This run uses the IHP SG13G2 PDK with a modified .lib file. The gates' delay, capacitance and power values were changed, so the results differ from those of the original IHP SG13G2. The other PDK files (.lef, .gds, wire RC) are unchanged.

[src/rtl/bw_io_cmos2_pkg.sv]
// Shared types, default parameters and sizing helpers for the CMOS2 pad controller.
package bw_io_cmos2_pkg;

  localparam int DW_DEF       = 8;
  localparam int BIT_CYC_DEF  = 16;
  localparam int TURN_CYC_DEF = 4;

  typedef enum logic [2:0] {
    ST_TURN     = 3'd0,
    ST_IDLE     = 3'd1,
    ST_TX       = 3'd2,
    ST_RX_START = 3'd3,
    ST_RX_DATA  = 3'd4,
    ST_RX_STOP  = 3'd5
  } state_e;

  // Bit index spans start bit, DW data bits and stop bit.
  function automatic int f_bit_w(input int dw);
    return $clog2(dw + 2);
  endfunction

  function automatic int f_half(input int bit_cyc);
    return bit_cyc / 2;
  endfunction

endpackage

[src/rtl/bw_io_cmos2_pad_ctl_if.sv]
// Core/pad-side signal bundle for the CMOS2 pad controller; slave = controller, master = core + pad.
interface bw_io_cmos2_pad_ctl_if
  import bw_io_cmos2_pkg::*;
#(
  parameter int DW = DW_DEF
);
  logic          tx_valid;
  logic [DW-1:0] tx_data;
  logic          tx_ready;
  logic          rx_valid;
  logic [DW-1:0] rx_data;
  logic          rx_err;
  logic          pad_oe;
  logic          pad_data;
  logic          pad_in;

  modport master (
    output tx_valid, tx_data, pad_in,
    input  tx_ready, rx_valid, rx_data, rx_err, pad_oe, pad_data
  );

  modport slave (
    input  tx_valid, tx_data, pad_in,
    output tx_ready, rx_valid, rx_data, rx_err, pad_oe, pad_data
  );
endinterface

[src/rtl/bw_io_cmos2_rx_sync.sv]
// pad_in synchronizer (2 flops, reset high) with falling-edge detect; 2-cycle latency, no backpressure.
// BW_IO_CMOS2_GLITCH_FILT_EN adds a 3-sample majority filter (+1 cycle) that hides 1-cycle pulses.
module bw_io_cmos2_rx_sync (
  input  logic rclk,
  input  logic arst_l,
  input  logic i_pad_in,
  output logic o_pin_s,
  output logic o_fall
);
  logic r_s1;
  logic r_s2;
  logic r_prev;
  logic w_pin;

  always_ff @(posedge rclk or negedge arst_l) begin
    if (!arst_l) begin
      r_s1   <= 1'b1;
      r_s2   <= 1'b1;
      r_prev <= 1'b1;
    end else begin
      r_s1   <= i_pad_in;
      r_s2   <= r_s1;
      r_prev <= w_pin;
    end
  end

`ifdef BW_IO_CMOS2_GLITCH_FILT_EN
  logic r_s3;
  logic r_s4;

  always_ff @(posedge rclk or negedge arst_l) begin
    if (!arst_l) begin
      r_s3 <= 1'b1;
      r_s4 <= 1'b1;
    end else begin
      r_s3 <= r_s2;
      r_s4 <= r_s3;
    end
  end

  assign w_pin = (r_s2 & r_s3) | (r_s2 & r_s4) | (r_s3 & r_s4);
`else
  assign w_pin = r_s2;
`endif

  assign o_pin_s = w_pin;
  assign o_fall  = r_prev & ~w_pin;
endmodule

[src/rtl/bw_io_cmos2_pad_ctl.sv]
// Half-duplex UART-style controller for one CMOS2 pad: frames tx words, deframes pad_in; tx_ready only in IDLE.
// Frame = start, DW bits LSB first, stop; BIT_CYC cycles/bit; BW_IO_CMOS2_GLITCH_FILT_EN enables rx majority filter.
module bw_io_cmos2_pad_ctl
  import bw_io_cmos2_pkg::*;
#(
  parameter int DW       = DW_DEF,
  parameter int BIT_CYC  = BIT_CYC_DEF,
  parameter int TURN_CYC = TURN_CYC_DEF
) (
  input logic                  rclk,
  input logic                  arst_l,
  bw_io_cmos2_pad_ctl_if.slave io
);
  localparam int BW = f_bit_w(DW);
  localparam int CW = $clog2(BIT_CYC);
  localparam int TW = $clog2(TURN_CYC + 1);

  localparam logic [CW-1:0] LP_BIT_LAST  = CW'(BIT_CYC - 1);
  localparam logic [CW-1:0] LP_HALF_LAST = CW'(f_half(BIT_CYC) - 1);
  localparam logic [BW-1:0] LP_TX_STOP   = BW'(DW + 1);
  localparam logic [BW-1:0] LP_TX_LASTD  = BW'(DW);
  localparam logic [BW-1:0] LP_RX_LASTD  = BW'(DW - 1);
  localparam logic [TW-1:0] LP_TURN      = TW'(TURN_CYC);
  localparam logic [TW-1:0] LP_TURN_ONE  = TW'(1);

  state_e        r_state;
  logic [CW-1:0] r_cyc;
  logic [BW-1:0] r_bit;
  logic [TW-1:0] r_turn;
  logic [DW-1:0] r_shift;
  logic [DW-1:0] r_rx_data;
  logic          r_pad_oe;
  logic          r_pad_data;
  logic          r_rx_valid;
  logic          r_rx_err;

  logic          w_pin_s;
  logic          w_fall;
  logic          w_tx_ready;
  logic          w_cyc_done;

  bw_io_cmos2_rx_sync u_rx_sync (
    .rclk     (rclk),
    .arst_l   (arst_l),
    .i_pad_in (io.pad_in),
    .o_pin_s  (w_pin_s),
    .o_fall   (w_fall)
  );

  // An rx start edge wins over a pending tx word, so ready drops in that cycle.
  assign w_tx_ready = (r_state == ST_IDLE) && !w_fall;
  assign w_cyc_done = (r_cyc == '0);

  always_ff @(posedge rclk or negedge arst_l) begin
    if (!arst_l) begin
      r_state    <= ST_TURN;
      r_cyc      <= '0;
      r_bit      <= '0;
      r_turn     <= LP_TURN;
      r_shift    <= '0;
      r_rx_data  <= '0;
      r_pad_oe   <= 1'b0;
      r_pad_data <= 1'b1;
      r_rx_valid <= 1'b0;
      r_rx_err   <= 1'b0;
    end else begin
      r_rx_valid <= 1'b0;
      r_rx_err   <= 1'b0;
      case (r_state)
        ST_TURN: begin
          if (r_turn <= LP_TURN_ONE) r_state <= ST_IDLE;
          else                       r_turn  <= r_turn - 1'b1;
        end
        ST_IDLE: begin
          if (w_fall) begin
            r_state <= ST_RX_START;
            r_cyc   <= LP_HALF_LAST;
          end else if (io.tx_valid) begin
            r_state    <= ST_TX;
            r_shift    <= io.tx_data;
            r_pad_oe   <= 1'b1;
            r_pad_data <= 1'b0;
            r_cyc      <= LP_BIT_LAST;
            r_bit      <= '0;
          end
        end
        ST_TX: begin
          if (!w_cyc_done) begin
            r_cyc <= r_cyc - 1'b1;
          end else if (r_bit == LP_TX_STOP) begin
            r_pad_oe   <= 1'b0;
            r_pad_data <= 1'b1;
            r_state    <= ST_TURN;
            r_turn     <= LP_TURN;
          end else begin
            r_cyc      <= LP_BIT_LAST;
            r_bit      <= r_bit + 1'b1;
            r_pad_data <= (r_bit == LP_TX_LASTD) ? 1'b1 : r_shift[0];
            r_shift    <= r_shift >> 1;
          end
        end
        ST_RX_START: begin
          if (!w_cyc_done) begin
            r_cyc <= r_cyc - 1'b1;
          end else if (w_pin_s) begin
            r_state <= ST_IDLE;
          end else begin
            r_state <= ST_RX_DATA;
            r_cyc   <= LP_BIT_LAST;
            r_bit   <= '0;
          end
        end
        ST_RX_DATA: begin
          if (!w_cyc_done) begin
            r_cyc <= r_cyc - 1'b1;
          end else begin
            r_shift <= {w_pin_s, r_shift[DW-1:1]};
            r_cyc   <= LP_BIT_LAST;
            r_bit   <= r_bit + 1'b1;
            if (r_bit == LP_RX_LASTD) r_state <= ST_RX_STOP;
          end
        end
        ST_RX_STOP: begin
          if (!w_cyc_done) begin
            r_cyc <= r_cyc - 1'b1;
          end else begin
            if (w_pin_s) begin
              r_rx_data  <= r_shift;
              r_rx_valid <= 1'b1;
            end else begin
              r_rx_err <= 1'b1;
            end
            r_state <= ST_TURN;
            r_turn  <= LP_TURN;
          end
        end
        default: begin
          r_state <= ST_TURN;
          r_turn  <= LP_TURN;
        end
      endcase
    end
  end

  assign io.tx_ready = w_tx_ready;
  assign io.rx_valid = r_rx_valid;
  assign io.rx_data  = r_rx_data;
  assign io.rx_err   = r_rx_err;
  assign io.pad_oe   = r_pad_oe;
  assign io.pad_data = r_pad_data;
endmodule

[src/flat_wrapper.sv]
// flat-port wrapper written by rule: the top's interface ports become plain ports
module bw_io_cmos2_pad_ctl_flat import bw_io_cmos2_pkg::*;
#(
  parameter int DW       = DW_DEF,
  parameter int BIT_CYC  = BIT_CYC_DEF,
  parameter int TURN_CYC = TURN_CYC_DEF
)
  (rclk, arst_l, io_tx_valid, io_tx_data, io_pad_in, io_tx_ready, io_rx_valid, io_rx_data, io_rx_err, io_pad_oe, io_pad_data);
  bw_io_cmos2_pad_ctl_if #(.DW(DW)) io_i ();
  input logic rclk;
  input logic arst_l;
  input wire logic [$bits(io_i.tx_valid)-1:0] io_tx_valid;
  input wire logic [$bits(io_i.tx_data)-1:0] io_tx_data;
  input wire logic [$bits(io_i.pad_in)-1:0] io_pad_in;
  output wire logic [$bits(io_i.tx_ready)-1:0] io_tx_ready;
  output wire logic [$bits(io_i.rx_valid)-1:0] io_rx_valid;
  output wire logic [$bits(io_i.rx_data)-1:0] io_rx_data;
  output wire logic [$bits(io_i.rx_err)-1:0] io_rx_err;
  output wire logic [$bits(io_i.pad_oe)-1:0] io_pad_oe;
  output wire logic [$bits(io_i.pad_data)-1:0] io_pad_data;
  assign io_i.tx_valid = io_tx_valid;
  assign io_i.tx_data = io_tx_data;
  assign io_i.pad_in = io_pad_in;
  assign io_tx_ready = io_i.tx_ready;
  assign io_rx_valid = io_i.rx_valid;
  assign io_rx_data = io_i.rx_data;
  assign io_rx_err = io_i.rx_err;
  assign io_pad_oe = io_i.pad_oe;
  assign io_pad_data = io_i.pad_data;
  bw_io_cmos2_pad_ctl #(.DW(DW), .BIT_CYC(BIT_CYC), .TURN_CYC(TURN_CYC)) u_core (.rclk(rclk), .arst_l(arst_l), .io(io_i));
endmodule
[config.mk]
export PLATFORM = ihp-sg13g2
export DESIGN_NAME = bw_io_cmos2_pad_ctl_flat
export DESIGN_NICKNAME = d
export VERILOG_FILES = /design/src/rtl/bw_io_cmos2_pkg.sv /design/src/rtl/bw_io_cmos2_pad_ctl_if.sv /design/src/rtl/bw_io_cmos2_rx_sync.sv /design/src/rtl/bw_io_cmos2_pad_ctl.sv /design/src/flat_wrapper.sv
export SDC_FILE = /design/constraint.sdc
export NUM_CORES = 1
export LEC_CHECK = 0
export BUFFER_PORTS_ARGS = -buffer_cell sg13g2_buf_4
export CAP_MARGIN = 20
export CORE_ASPECT_RATIO = 1.5
export CORE_MARGIN = 30
export CORE_UTILIZATION = 29
export CTS_BUF_LIST = sg13g2_buf_8
export DETAILED_ROUTE_END_ITERATION = 16
export LIB_FILES = /design/modified/sg13g2_stdcell_typ_1p20V_25C.lib
export PLACE_DENSITY = 0.43
export SLEW_MARGIN = 30
export SYNTH_ARGS = -nofsm -noshare
export SYNTH_HDL_FRONTEND = slang
export SYNTH_SLANG_ARGS = --single-unit
[constraint.sdc]
create_clock -name rclk -period 1.6 [get_ports rclk]
set_input_delay 0.32 -clock rclk [delete_from_list [all_inputs] [get_ports rclk]]
set_output_delay 0.32 -clock rclk [all_outputs]
set_load 0.01 [all_outputs]
[ihp-sg13g2_excerpts/config.mk]
# Some lines of ihp-sg13g2/config.mk
# The design's config.mk overrides what is set with ?=.
export DONT_USE_CELLS += \
sg13g2_lgcp_1 \
sg13g2_sighold \
sg13g2_slgcp_1 \
sg13g2_dfrbp_2
export IO_PLACER_V ?= Metal2
export IO_PLACER_H ?= Metal3
export CORE_MARGIN ?= 17.5
export PLACE_DENSITY ?= 0.65
export MIN_ROUTING_LAYER    ?= Metal2
export MAX_ROUTING_LAYER    ?= Metal5
[ihp-sg13g2_excerpts/tech.lef]
# Some lines of ihp-sg13g2/lef/sg13g2_tech.lef
LAYER Metal1
  TYPE ROUTING ;
  DIRECTION HORIZONTAL ;
  PITCH 0.42 ;
  WIDTH 0.16 ;
END Metal1
LAYER Metal2
  TYPE ROUTING ;
  DIRECTION VERTICAL ;
  PITCH 0.48 ;
  WIDTH 0.20 ;
END Metal2
LAYER Metal3
  TYPE ROUTING ;
  DIRECTION HORIZONTAL ;
  PITCH 0.42 ;
  WIDTH 0.20 ;
END Metal3
LAYER Metal4
  TYPE ROUTING ;
  DIRECTION VERTICAL ;
  PITCH 0.48 ;
  WIDTH 0.20 ;
END Metal4
LAYER Metal5
  TYPE ROUTING ;
  DIRECTION HORIZONTAL ;
  PITCH 0.42 ;
  WIDTH 0.20 ;
END Metal5
# Some lines of ihp-sg13g2/lef/sg13g2_stdcell.lef
SITE CoreSite
  CLASS CORE ;
  SIZE 0.48 BY 3.78 ;
END CoreSite
[ihp-sg13g2_excerpts/setRC.tcl]
# Some lines of ihp-sg13g2/setRC.tcl
# kohm/um and pF/um, for estimates until the routed wires are extracted.
set_layer_rc -layer Metal2 -resistance 2.53519E-03 -capacitance 1.69121E-04
set_layer_rc -layer Metal3 -resistance 1.54329E-03 -capacitance 1.82832E-04
set_layer_rc -layer Metal4 -resistance 6.31424E-04 -capacitance 1.66454E-04
set_layer_rc -layer Metal5 -resistance 6.84051E-04 -capacitance 8.57431E-05
set_wire_rc -signal -resistance 2.07259E-03 -capacitance 1.73072E-04
set_wire_rc -clock -resistance 2.48603E-03 -capacitance 1.44812E-04
[ihp-sg13g2_excerpts/modified/cells.lib]
/* modified .lib: these are not the original PDK's values */
/* Excerpt of the modified library that the flow read. It holds, for a selection of cell families,
   the type with the most total area after synthesis of the first run. It also covers part of the
   worst setup path after synthesis of the first run. Delay tables are given for some arcs of that
   path, cut to the rows and columns near its slews and loads. Where several tables fit an arc's
   edges, the slowest sets its delay; tables that set no delay on this path are left out. The other
   tables are samples, cut to their first index points. Other cells, attributes and tables are
   omitted. */
/* /design/modified/sg13g2_stdcell_typ_1p20V_25C.lib (modified) */
library (sg13g2_stdcell_typ_1p20V_25C) {
  delay_model : table_lookup;
  capacitive_load_unit (1,pf);
  leakage_power_unit : "1pW";
  time_unit : "1ns";
  voltage_unit : "1V";
  nom_voltage : 1.2;
  power_lut_template (POWER_7x7ds1) {
    variable_1 : input_transition_time;
    variable_2 : total_output_net_capacitance;
  }
  lu_table_template (TIMING_DELAY_7x7ds1) {
    variable_1 : input_net_transition;
    variable_2 : total_output_net_capacitance;
  }
  power_lut_template (passive_POWER_7x1ds1) {
    variable_1 : input_transition_time;
  }
  cell (sg13g2_a21oi_1) {
    area : 9.072;
    pin (Y) {
      direction : "output";
      function : "!((A1*A2)+B1)";
      timing () {
        related_pin : "B1";
        timing_sense : negative_unate;
        timing_type : combinational;
        when : "(A1 * !A2)";
        cell_fall (TIMING_DELAY_7x7ds1) {
          index_1 ("0.0966, 0.174");
          index_2 ("0.001, 0.0234, 0.039");
          values ( \
            "0.044489, 0.121728, 0.159865", \
            "0.0561988, 0.156569, 0.20128" \
          );
        }
      }
    }
    pin (A1) {
      direction : "input";
      capacitance : 0.00434004;
    }
    pin (A2) {
      direction : "input";
      capacitance : 0.00439127;
    }
    pin (B1) {
      direction : "input";
      capacitance : 0.00414474;
    }
  }
  cell (sg13g2_a22oi_1) {
    area : 10.8486;
    cell_leakage_power : 209.686;
    pin (Y) {
      direction : "output";
      function : "!((A1*A2)+(B1*B2))";
    }
    pin (A1) {
      direction : "input";
      capacitance : 0.0044692;
    }
    pin (A2) {
      direction : "input";
      capacitance : 0.00445779;
    }
    pin (B1) {
      direction : "input";
      capacitance : 0.00437453;
    }
    pin (B2) {
      direction : "input";
      capacitance : 0.00434216;
    }
  }
  cell (sg13g2_and2_1) {
    area : 9.072;
    cell_leakage_power : 156.875;
    pin (X) {
      direction : "output";
      function : "(A*B)";
      timing () {
        related_pin : "A";
        timing_sense : positive_unate;
        timing_type : combinational;
        cell_rise (TIMING_DELAY_7x7ds1) {
          index_1 ("0.0186, 0.0966");
          index_2 ("0.001, 0.0234");
          values ( \
            "0.0490601, 0.0999607", \
            "0.0728805, 0.124501" \
          );
        }
      }
    }
    pin (A) {
      direction : "input";
      capacitance : 0.00287309;
    }
    pin (B) {
      direction : "input";
      capacitance : 0.00286582;
    }
  }
  cell (sg13g2_buf_8) {
    area : 23.5872;
    cell_leakage_power : 983.62;
    pin (X) {
      direction : "output";
      function : "A";
      timing () {
        related_pin : "A";
        timing_sense : positive_unate;
        timing_type : combinational;
        cell_rise (TIMING_DELAY_7x7ds1) {
          index_1 ("0.0186, 0.0966");
          index_2 ("0.001, 0.1872");
          values ( \
            "0.0553117, 0.127424", \
            "0.0927417, 0.166018" \
          );
        }
      }
    }
    pin (A) {
      direction : "input";
      capacitance : 0.00890841;
    }
  }
  cell (sg13g2_dfrbpq_1) {
    area : 48.9888;
    cell_leakage_power : 1021.03;
    pin (Q) {
      direction : "output";
      function : "IQ";
      timing () {
        related_pin : "CLK";
        timing_sense : non_unate;
        timing_type : rising_edge;
        cell_rise (TIMING_DELAY_7x7ds1) {
          index_1 ("0.0186, 0.0966");
          index_2 ("0.001, 0.0234, 0.039");
          values ( \
            "0.143807, 0.203832, 0.243682", \
            "0.178372, 0.238926, 0.278883" \
          );
        }
      }
    }
    pin (CLK) {
      direction : "input";
      capacitance : 0.00357289;
      internal_power () {
        rise_power (passive_POWER_7x1ds1) {
          index_1 ("0.0186, 0.0966");
          values ( \
            "0.0154655, 0.0149247" \
          );
        }
      }
    }
    pin (D) {
      direction : "input";
      capacitance : 0.00183131;
    }
    pin (RESET_B) {
      direction : "input";
      capacitance : 0.00656179;
    }
    ff (IQ,IQN) {
      clear : "RESET_B'";
      clocked_on : "CLK";
      next_state : "D";
    }
  }
  cell (sg13g2_inv_1) {
    area : 5.4432;
    cell_leakage_power : 152.468;
    pin (Y) {
      direction : "output";
      function : "!(A)";
      timing () {
        related_pin : "A";
        timing_sense : negative_unate;
        timing_type : combinational;
        cell_rise (TIMING_DELAY_7x7ds1) {
          index_1 ("0.0186, 0.0966");
          index_2 ("0.001, 0.0234");
          values ( \
            "0.0166574, 0.0687665", \
            "0.0322651, 0.103177" \
          );
        }
      }
    }
    pin (A) {
      direction : "input";
      capacitance : 0.00289612;
    }
  }
  cell (sg13g2_mux2_1) {
    area : 18.144;
    cell_leakage_power : 532.092;
    pin (X) {
      direction : "output";
      function : "(!S*A0)+(S*A1)";
      timing () {
        related_pin : "S";
        timing_sense : negative_unate;
        timing_type : combinational;
        when : "(A0 * !A1)";
        cell_fall (TIMING_DELAY_7x7ds1) {
          index_1 ("0.0186, 0.0966");
          index_2 ("0.001, 0.0234, 0.039");
          values ( \
            "0.0845503, 0.124857, 0.146895", \
            "0.104915, 0.145178, 0.16729" \
          );
        }
      }
      internal_power () {
        related_pin : "S";
        rise_power (POWER_7x7ds1) {
          index_1 ("0.0186, 0.0966, 0.174");
          index_2 ("0.001, 0.0234");
          values ( \
            "0.00780602, 0.00813334", \
            "0.00772747, 0.00803819", \
            "0.00770064, 0.00795047" \
          );
        }
      }
    }
    pin (A0) {
      direction : "input";
      capacitance : 0.00330885;
    }
    pin (A1) {
      direction : "input";
      capacitance : 0.00343269;
    }
    pin (S) {
      direction : "input";
      capacitance : 0.00600987;
    }
  }
  cell (sg13g2_nand2_1) {
    area : 7.2576;
    cell_leakage_power : 150.304;
    pin (Y) {
      direction : "output";
      function : "!(A*B)";
      timing () {
        related_pin : "B";
        timing_sense : negative_unate;
        timing_type : combinational;
        cell_fall (TIMING_DELAY_7x7ds1) {
          index_1 ("0.0186, 0.0966");
          index_2 ("0.001, 0.0234");
          values ( \
            "0.0227896, 0.0833138", \
            "0.0388014, 0.107289" \
          );
        }
      }
    }
    pin (A) {
      direction : "input";
      capacitance : 0.00360741;
    }
    pin (B) {
      direction : "input";
      capacitance : 0.00372265;
    }
  }
  cell (sg13g2_nor2_1) {
    area : 7.2576;
    cell_leakage_power : 134.336;
    pin (Y) {
      direction : "output";
      function : "!(A+B)";
    }
    pin (A) {
      direction : "input";
      capacitance : 0.00346638;
    }
    pin (B) {
      direction : "input";
      capacitance : 0.00332773;
    }
  }
  cell (sg13g2_nor3_1) {
    area : 9.072;
    pin (Y) {
      direction : "output";
      function : "!(A+B+C)";
      timing () {
        related_pin : "C";
        timing_sense : negative_unate;
        timing_type : combinational;
        cell_rise (TIMING_DELAY_7x7ds1) {
          index_1 ("0.0186, 0.0966");
          index_2 ("0.001, 0.0234");
          values ( \
            "0.0379293, 0.176573", \
            "0.0551503, 0.196871" \
          );
        }
      }
    }
    pin (A) {
      direction : "input";
      capacitance : 0.00343252;
    }
    pin (B) {
      direction : "input";
      capacitance : 0.00344538;
    }
    pin (C) {
      direction : "input";
      capacitance : 0.00330459;
    }
  }
  cell (sg13g2_o21ai_1) {
    area : 9.072;
    cell_leakage_power : 196.292;
    pin (Y) {
      direction : "output";
      function : "!((A1+A2)*B1)";
      timing () {
        related_pin : "A2";
        timing_sense : negative_unate;
        timing_type : combinational;
        cell_rise (TIMING_DELAY_7x7ds1) {
          index_1 ("0.0186, 0.0966");
          index_2 ("0.001, 0.0234, 0.039");
          values ( \
            "0.043278, 0.160109, 0.239565", \
            "0.0650441, 0.186474, 0.26619" \
          );
        }
      }
      internal_power () {
        related_pin : "B1";
        rise_power (POWER_7x7ds1) {
          index_1 ("0.0186, 0.0966");
          index_2 ("0.001, 0.0234");
          values ( \
            "0.00214041, 0.00278949", \
            "0.00194658, 0.00249118" \
          );
        }
      }
    }
    pin (A1) {
      direction : "input";
      capacitance : 0.00333783;
    }
    pin (A2) {
      direction : "input";
      capacitance : 0.00330719;
    }
    pin (B1) {
      direction : "input";
      capacitance : 0.00317753;
    }
  }
  cell (sg13g2_or3_1) {
    area : 12.7008;
    cell_leakage_power : 231.654;
    pin (X) {
      direction : "output";
      function : "(A+B+C)";
      timing () {
        related_pin : "A";
        timing_sense : positive_unate;
        timing_type : combinational;
        cell_rise (TIMING_DELAY_7x7ds1) {
          index_1 ("0.0186, 0.0966, 0.174");
          index_2 ("0.001, 0.0234, 0.039");
          values ( \
            "0.0477717, 0.0978258, 0.130171", \
            "0.0780271, 0.128373, 0.160689", \
            "0.0985969, 0.149751, 0.182039" \
          );
        }
      }
    }
    pin (A) {
      direction : "input";
      capacitance : 0.00342438;
    }
    pin (B) {
      direction : "input";
      capacitance : 0.00333647;
    }
    pin (C) {
      direction : "input";
      capacitance : 0.00317207;
    }
  }
}
The following results are with the modified .lib, not the original.
## Use of the excerpt's cells after synthesis of the first run

Cells by type:

| cell | number | area of all instances (µm²) |
|---|---|---|
| dfrbpq_1 | 37 | 1812.6 |
| mux2_1 | 24 | 435.5 |
| o21ai_1 | 24 | 217.7 |
| nor2_1 | 17 | 123.4 |
| a22oi_1 | 9 | 97.6 |
| inv_1 | 14 | 76.2 |
| a21oi_1 | 8 | 72.6 |
| nand2_1 | 10 | 72.6 |
| buf_8 | 3 | 70.8 |
| nor3_1 | 7 | 63.5 |
| or3_1 | 3 | 38.1 |
| and2_1 | 3 | 27.2 |
| types not in the excerpt (17) | 35 | 391.9 |
| total | 194 | 3499.6 |

## Cell delays on the worst setup path before layout of the first run

OpenSTA, ideal clock, no wires.

| launch | value |
|---|---|
| path type | input-to-reg |
| input arrival | 0.3200 ns |

Arc by arc:

| cell | pins | edges | slew at the input (ns) | output load (pF) | cell delay (ns) |
|---|---|---|---|---|---|
| nand2_1 | B->Y | rise->fall | 0.0000 | 0.0064 | 0.0332 |
| nor3_1 | C->Y | fall->rise | 0.0361 | 0.0156 | 0.1323 |
| a21oi_1 | B1->Y | rise->fall | 0.1586 | 0.0031 | 0.0630 |
| o21ai_1 | A2->Y | fall->rise | 0.0545 | 0.0091 | 0.0961 |
| buf_8 | A->X | rise->rise | 0.0948 | 0.0485 | 0.1106 |
| mux2_1 | S->X | rise->fall | 0.0399 | 0.0018 | 0.0916 |

| at the end point | value |
|---|---|
| data arrival time | 0.8467 ns |
| required time | 1.4918 ns |
| slack | 0.6450 ns |

The following results are with the modified .lib, not the original.
==> impl_metrics.yaml, run 1 <==
hold_path:
  min_path_cells: 0
  worst_hold_path.endpoint: "u_core.u_rx_sync.o_pin_s"
  worst_hold_path_type: "flop to flop"
  min_from: "u_core.u_rx_sync.r_s1"
global_routing:
  grt.overflow.total: 0
  grt_max_degree: 9
  first_global_vias: 1539
  global_route.usage.total_pct: 3.354
  grt_pass1_wl_um: 10400
  antenna_found_initial: 0
setup_path:
  path_buf_inv: 2
  slowest_stage: "sg13g2_dfrbpq_1"
  timing_worst_setup_path_type: "flop to flop"
  end_kind: "flop"
  reg2reg_depth: 7
  required_ns: 1.67
  crit_chain: "buf_1, nand2b_1, and2_1, nor2_1, buf_2, mux2_1, mux2_1"
  cp_data_arrival_time_ns: 1.30
  worst-path-stages: 7
  crit_top_cell: "sg13g2_mux2_1"
  reg2reg_from: "u_core.r_state[1]"
  worst_path_dominant_cell_family: "simple AND/OR/NAND/NOR gates"
  timing.critical_path.fanout_max: 8
  timing.critical_path.from_type: "flop"
  crit-reg2reg-capture: "u_core.r_shift[4]"
  cp_slowest_stage_delay_ns: 0.23
  rrSetupSlack_ns: 0.37
clocking:
  insertion_delay_ns: 0.18
  post_cts_hold_buffer_count: 0
  cts_tree: "built"
  tritoncts_num_sinks: 37
  cts-root-to-sink-buffers: 2
  post-cts-setup-buffers: 0
  cts_root_buf: "sg13g2_buf_8"
  cts_resized: 0
  clkSlewWorstSetupHoldPaths_ns: 0.03
  clock_tree.htree_level_count: 3
  numCtsBuffers: 9
final_layout:
  area_growth_syn_to_layout_pct: 15.71
  drive_above_1_share_pct: 15.19
  insertedDiodeCount: 0
  stdcell_count: 237
  final_layout_net_count: 248
  multi_input_comb_area_um2: 1466
  post-route-cell-area_um2: 4050
  filler_cell_count: 771
  final_core_utilization_pct: 34.29
  final-seq-area_um2: 1813
die:
  floorplan.tapcells: 0
  effective_utilization_at_floorplan_pct: 29.63
  fp.dieH_um: 194.6
  overall_die_area_um2: 29120
  rows: 35
  core_um2: 11810
  io_pins: 25
  die_x_um: 149.7
yosys:
  cell_types_occupying_the_most_area_after_synthesis: "sg13g2_dfrbpq_1 52%, sg13g2_mux2_1 12%, sg13g2_o21ai_1 6.2%"
  post_synth_instance_area_um2: 3500
  instance_count_of_the_mapped_netlist: 194
  synth.largest_area_cell: "sg13g2_dfrbpq_1"
  synthXorXnorAreaFrac_pct: 0
  synth_simple_gate_area_share_pct: 17.16
  yosys_warnings: 1
  number_of_register_bits_inferred_by_synthesis: 37
  synth_seq_area_share_pct: 51.79
  synthMuxAreaShare_pct: 12.44
  avgSynthCellArea_um2: 18.04
  synth_compound_area_share_pct: 12.28
  synth_nets: 206
  yosysTopAreaCellShare_pct: 51.79
  synth_comb_area_leader: "simple AND/OR/NAND/NOR gates"
  synth_cell_types: 29
place:
  numPlacedInstances: 225
  io_buffer_count: 24
  dp.final_hpwl_um: 5253
  gp_congestion: 0.4695
  post-place-ws_ns: 0.3300
  place_area_um2: 3821
timing:
  relSlewSlack_pct: 89.38
  clock_skew_ns: 0.005866
  holdWs_ns: 0.1745
  tightest_slew_ns: 0.2664
  period_utilisation_layout_pct: 76.76
  final_max_slew_viols: 0
  rsz0062_at_grt: "no"
  timing.fmax_mhz: 814.2
  fanout_violations: 0
  finalSetupViolations: 0
  setup-tns-final_ns: 0
  finalCriticalPeriod_ns: 1.228
  hold_viol: 0
  post-route-worst-setup-slack_ns: 0.3718
power_and_ir_drop:
  vdd_drop_max_mv: 5.259
  p_leak_nw: 792.7
  power_density_nw_per_um2: 1028
  total_power_mw: 4.163
drt:
  vias_per_cell: 6.321
  initialDrtViolationCount: 45
  dr.pass1.iters: 4
  via_count: 1498
  detail_route.wirelength_um: 6781
  drt-wirelength-per-cell_um: 28.61
  detail_route.drc_violations: 0
  detail-route-antenna-nets: 0
outcome:
  run_status: "finished clean"
run:
  drv_cap: 0
worst max-delay path by stage:
stage	slack (ns)	endpoint	startpoint
after global placement	0.35	u_core.r_shift[5]	u_core.r_state[1]
after global routing	0.27	u_core.r_shift[5]	u_core.r_state[1]
after detailed placement	0.33	u_core.r_shift[0]	io_tx_valid
final	0.37	u_core.r_shift[4]	u_core.r_state[1]
after CTS	0.37	u_core.r_shift[5]	u_core.r_state[1]
after floorplan	0.65	u_core.r_shift[7]	io_tx_valid
power breakdown:
part	internal, mW	total (mW)	switching (mW)
clock	0.452	0.747	0.295
sequential	2.28	2.46	0.173
combinational	0.454	0.958	0.504
state kept, by name, summed over array words and instances, names as in the netlist, 3 cells and up:
register           cells
u_core.r_cyc           4
u_core.r_state         3
u_core.r_shift         8
u_core.r_bit           4
u_core.io.rx_data      8
u_core.r_turn          3
cells in the final DEF (no fill, tap or decap), drive strengths merged, types with 2 or more instances in the layout:
master   n
a21oi    8
nand2   10
nor3     7
nor2    18
or3      3
buf     49
dfrbpq  37
inv     17
o21ai   24
and2     3
nand2b   6
a22oi    9
nor4     4
mux2    24
or2      3
a221oi   2
nand3    3
nor2b    4
cell families after synthesis:
group,count (synthesis)
AND/OR/NAND/NOR,66
AO/OA/AOI/OAI,44
flip-flops,37
multiplexers,24
buffers and inverters,23
cell usage after synthesis:
cell type and instances:
sg13g2_nor3_1 7, sg13g2_mux2_1 24, sg13g2_buf_1 1, sg13g2_or3_1 3, sg13g2_a22oi_1 9, sg13g2_a21o_1 1
sg13g2_buf_4 4, sg13g2_nor2_1 17, sg13g2_nand3b_1 1, sg13g2_a221oi_1 2, sg13g2_buf_2 1, sg13g2_and4_1 1
sg13g2_nand4_1 1, sg13g2_nor4_2 1, sg13g2_nand2_1 10, sg13g2_o21ai_1 24, sg13g2_dfrbpq_1 37, sg13g2_inv_1 14
sg13g2_and2_1 3, sg13g2_nor4_1 3, sg13g2_nor2b_1 4, sg13g2_nand3_1 3, sg13g2_a21oi_1 8, sg13g2_or2_1 3
sg13g2_or4_1 1, sg13g2_and3_1 1, sg13g2_nand2b_1 6, sg13g2_nor2_2 1, sg13g2_buf_8 3
routing by layer:
layer | wire, um | GRT usage (%) | up-vias | share of wire, %
Metal1 | - | - | 798 | -
Metal3 | 2848 | 4.905 | 16 | 42
Metal5 | 0 | 0 | - | 0
Metal4 | 39 | 0 | 0 | 0.58
Metal2 | 3893 | 8.885 | 684 | 57
layout make-up:
cell class,instances,area share [%]
clock inverter,3,0.4032
timing repair buffer,40,11.51
multi-input combinational,134,36.20
clock buffer,9,5.242
inverter,14,1.882
sequential,37,44.76
(Power assumes the default switching activity.)
==> inputs of run 2 (changes only) <==
Clock period 1.6 ns to 1.23 ns, I/O delays scaled along.
The following results are with the modified .lib, not the original.
==> impl_metrics.yaml, run 2 (synthesized netlist as in run 1, its figures left out) <==
outcome:
  run_status: "finished clean"
final_layout:
  area_growth_syn_to_layout_pct: 17.11
  drive_above_1_share_pct: 16.81
  mostFrequentLayoutCell: "sg13g2_dfrbpq_1"
  filler_cell_count: 763
  multi_input_comb_area_um2: 1466
  final_cell_mix: "37 x sg13g2_dfrbpq_1, 25 x sg13g2_buf_4, 24 x sg13g2_mux2_1, 24 x sg13g2_o21ai_1"
  final_layout_net_count: 249
  insertedDiodeCount: 0
  final-seq-area_um2: 1813
place:
  gp_congestion: 0.4683
  io_buffer_count: 24
  post-place-ws_ns: 0.1531
  dp.final_hpwl_um: 5300
drt:
  via_count: 1516
  detail_route.wirelength_um: 6837
  vias_per_cell: 6.370
  detail_route.drc_violations: 0
  dr.pass1.iters: 4
  detail-route-antenna-nets: 0
  drt-wirelength-per-cell_um: 28.73
  initialDrtViolationCount: 60
setup_path:
  cp_slowest_stage_delay_ns: 0.27
  timing_worst_setup_path_type: "flop to flop"
  rrSetupSlack_ns: 0.14
  timing.critical_path.fanout_max: 8
  slowest_stage: "sg13g2_or4_1"
  cp_data_arrival_time_ns: 1.16
  required_ns: 1.30
  end_kind: "flop"
  crit_chain: "or4_1, nor2_2, a21oi_1, o21ai_1, buf_2, mux2_1"
  timing.critical_path.from_type: "flop"
clocking:
  cts_root_buf: "sg13g2_buf_8"
  tritoncts_num_sinks: 37
  cts_resized: 0
  clkSlewWorstSetupHoldPaths_ns: 0.03
  post_cts_hold_buffer_count: 0
  insertion_delay_ns: 0.18
  post-cts-setup-buffers: 0
  cts-root-to-sink-buffers: 2
  clock_tree.htree_level_count: 3
  cts_tree: "built"
  numCtsBuffers: 9
power_and_ir_drop:
  vdd_drop_max_mv: 9.987
  power_density_nw_per_um2: 1334
  p_leak_nw: 789.7
timing:
  period_utilisation_layout_pct: 88.48
  setup-tns-final_ns: 0
  finalCriticalPeriod_ns: 1.088
  fanout_violations: 0
  hold_viol: 0
  post-route-worst-setup-slack_ns: 0.1417
  clock_skew_ns: 0.005453
  relSlewSlack_pct: 89.32
  rsz0062_at_grt: "no"
  tightest_slew_ns: 0.2679
  timing.fmax_mhz: 918.9
  final_max_slew_viols: 0
  finalSetupViolations: 0
die:
  io_pins: 25
  die_x_um: 149.7
  fp.dieH_um: 194.6
  rows: 35
  core_um2: 11810
  effective_utilization_at_floorplan_pct: 29.63
  overall_die_area_um2: 29120
  floorplan.tapcells: 0
global_routing:
  grt_pass1_wl_um: 10680
  global_route.usage.total_pct: 3.423
  first_global_vias: 1596
  grt.overflow.total: 0
  antenna_found_initial: 0
  grt_max_degree: 9
hold_path:
  worst_hold_path_type: "primary input to flop"
run:
  drv_cap: 0
## run 2: final cells by class
cell class | instances | share of cell area (%)
repair buffers | 41 | 12.57
clock inverters | 3 | 0.3984
clock buffers | 9 | 5.179
inverters | 14 | 1.859
multi-input cells | 134 | 35.77
flip-flops and latches | 37 | 44.22
## run 2: worst paths after layout
check,from,end,cells past startpoint
max,u_core.r_cyc[0],u_core.r_shift[2],6
max in group asynchronous,arst_l,u_core.io.rx_data[7],2
min reg2reg,u_core.u_rx_sync.r_s1,u_core.u_rx_sync.o_pin_s,0
min in group asynchronous,arst_l,u_core.r_turn[0],1
min,io_pad_in,u_core.u_rx_sync.r_s1,2
max reg2reg,u_core.r_cyc[0],u_core.r_shift[2],6
## run 2: per-stage QoR
stage	total power [mW]	hold WS (ns)	utilization (%)	std cells	cell area, um2
floorplan	4.210	0.1698	-	194	3500
global placement	4.540	0.1708	32.77	226	3870
detailed placement	4.536	0.1703	32.77	226	3870
CTS	5.508	0.1639	34.70	238	4099
global route	5.705	0.1629	34.70	238	4099
finish	5.467	0.1774	34.70	238	4099
## run 2: power by group
part	switching (mW)	internal, mW
Combinational	0.684	0.633
Sequential	0.221	2.97
Clock	0.370	0.587
## run 2: critical path: cells and delay by family, from the launching register on
kind                   cells  cell delay, ns
AOI/OAI and AO/OA          2            0.15
buffers and inverters      1            0.17
and+or+nand+nor            2            0.34
muxes                      1            0.12
DFF                        1            0.21
## run 2: metal layers
metal	track usage (%)	wire length [um]	up-vias
Metal5	0	0	-
Metal2	8.885	3857	699
Metal4	0.03053	73	0
Metal3	5.126	2907	13
Metal1	-	-	804
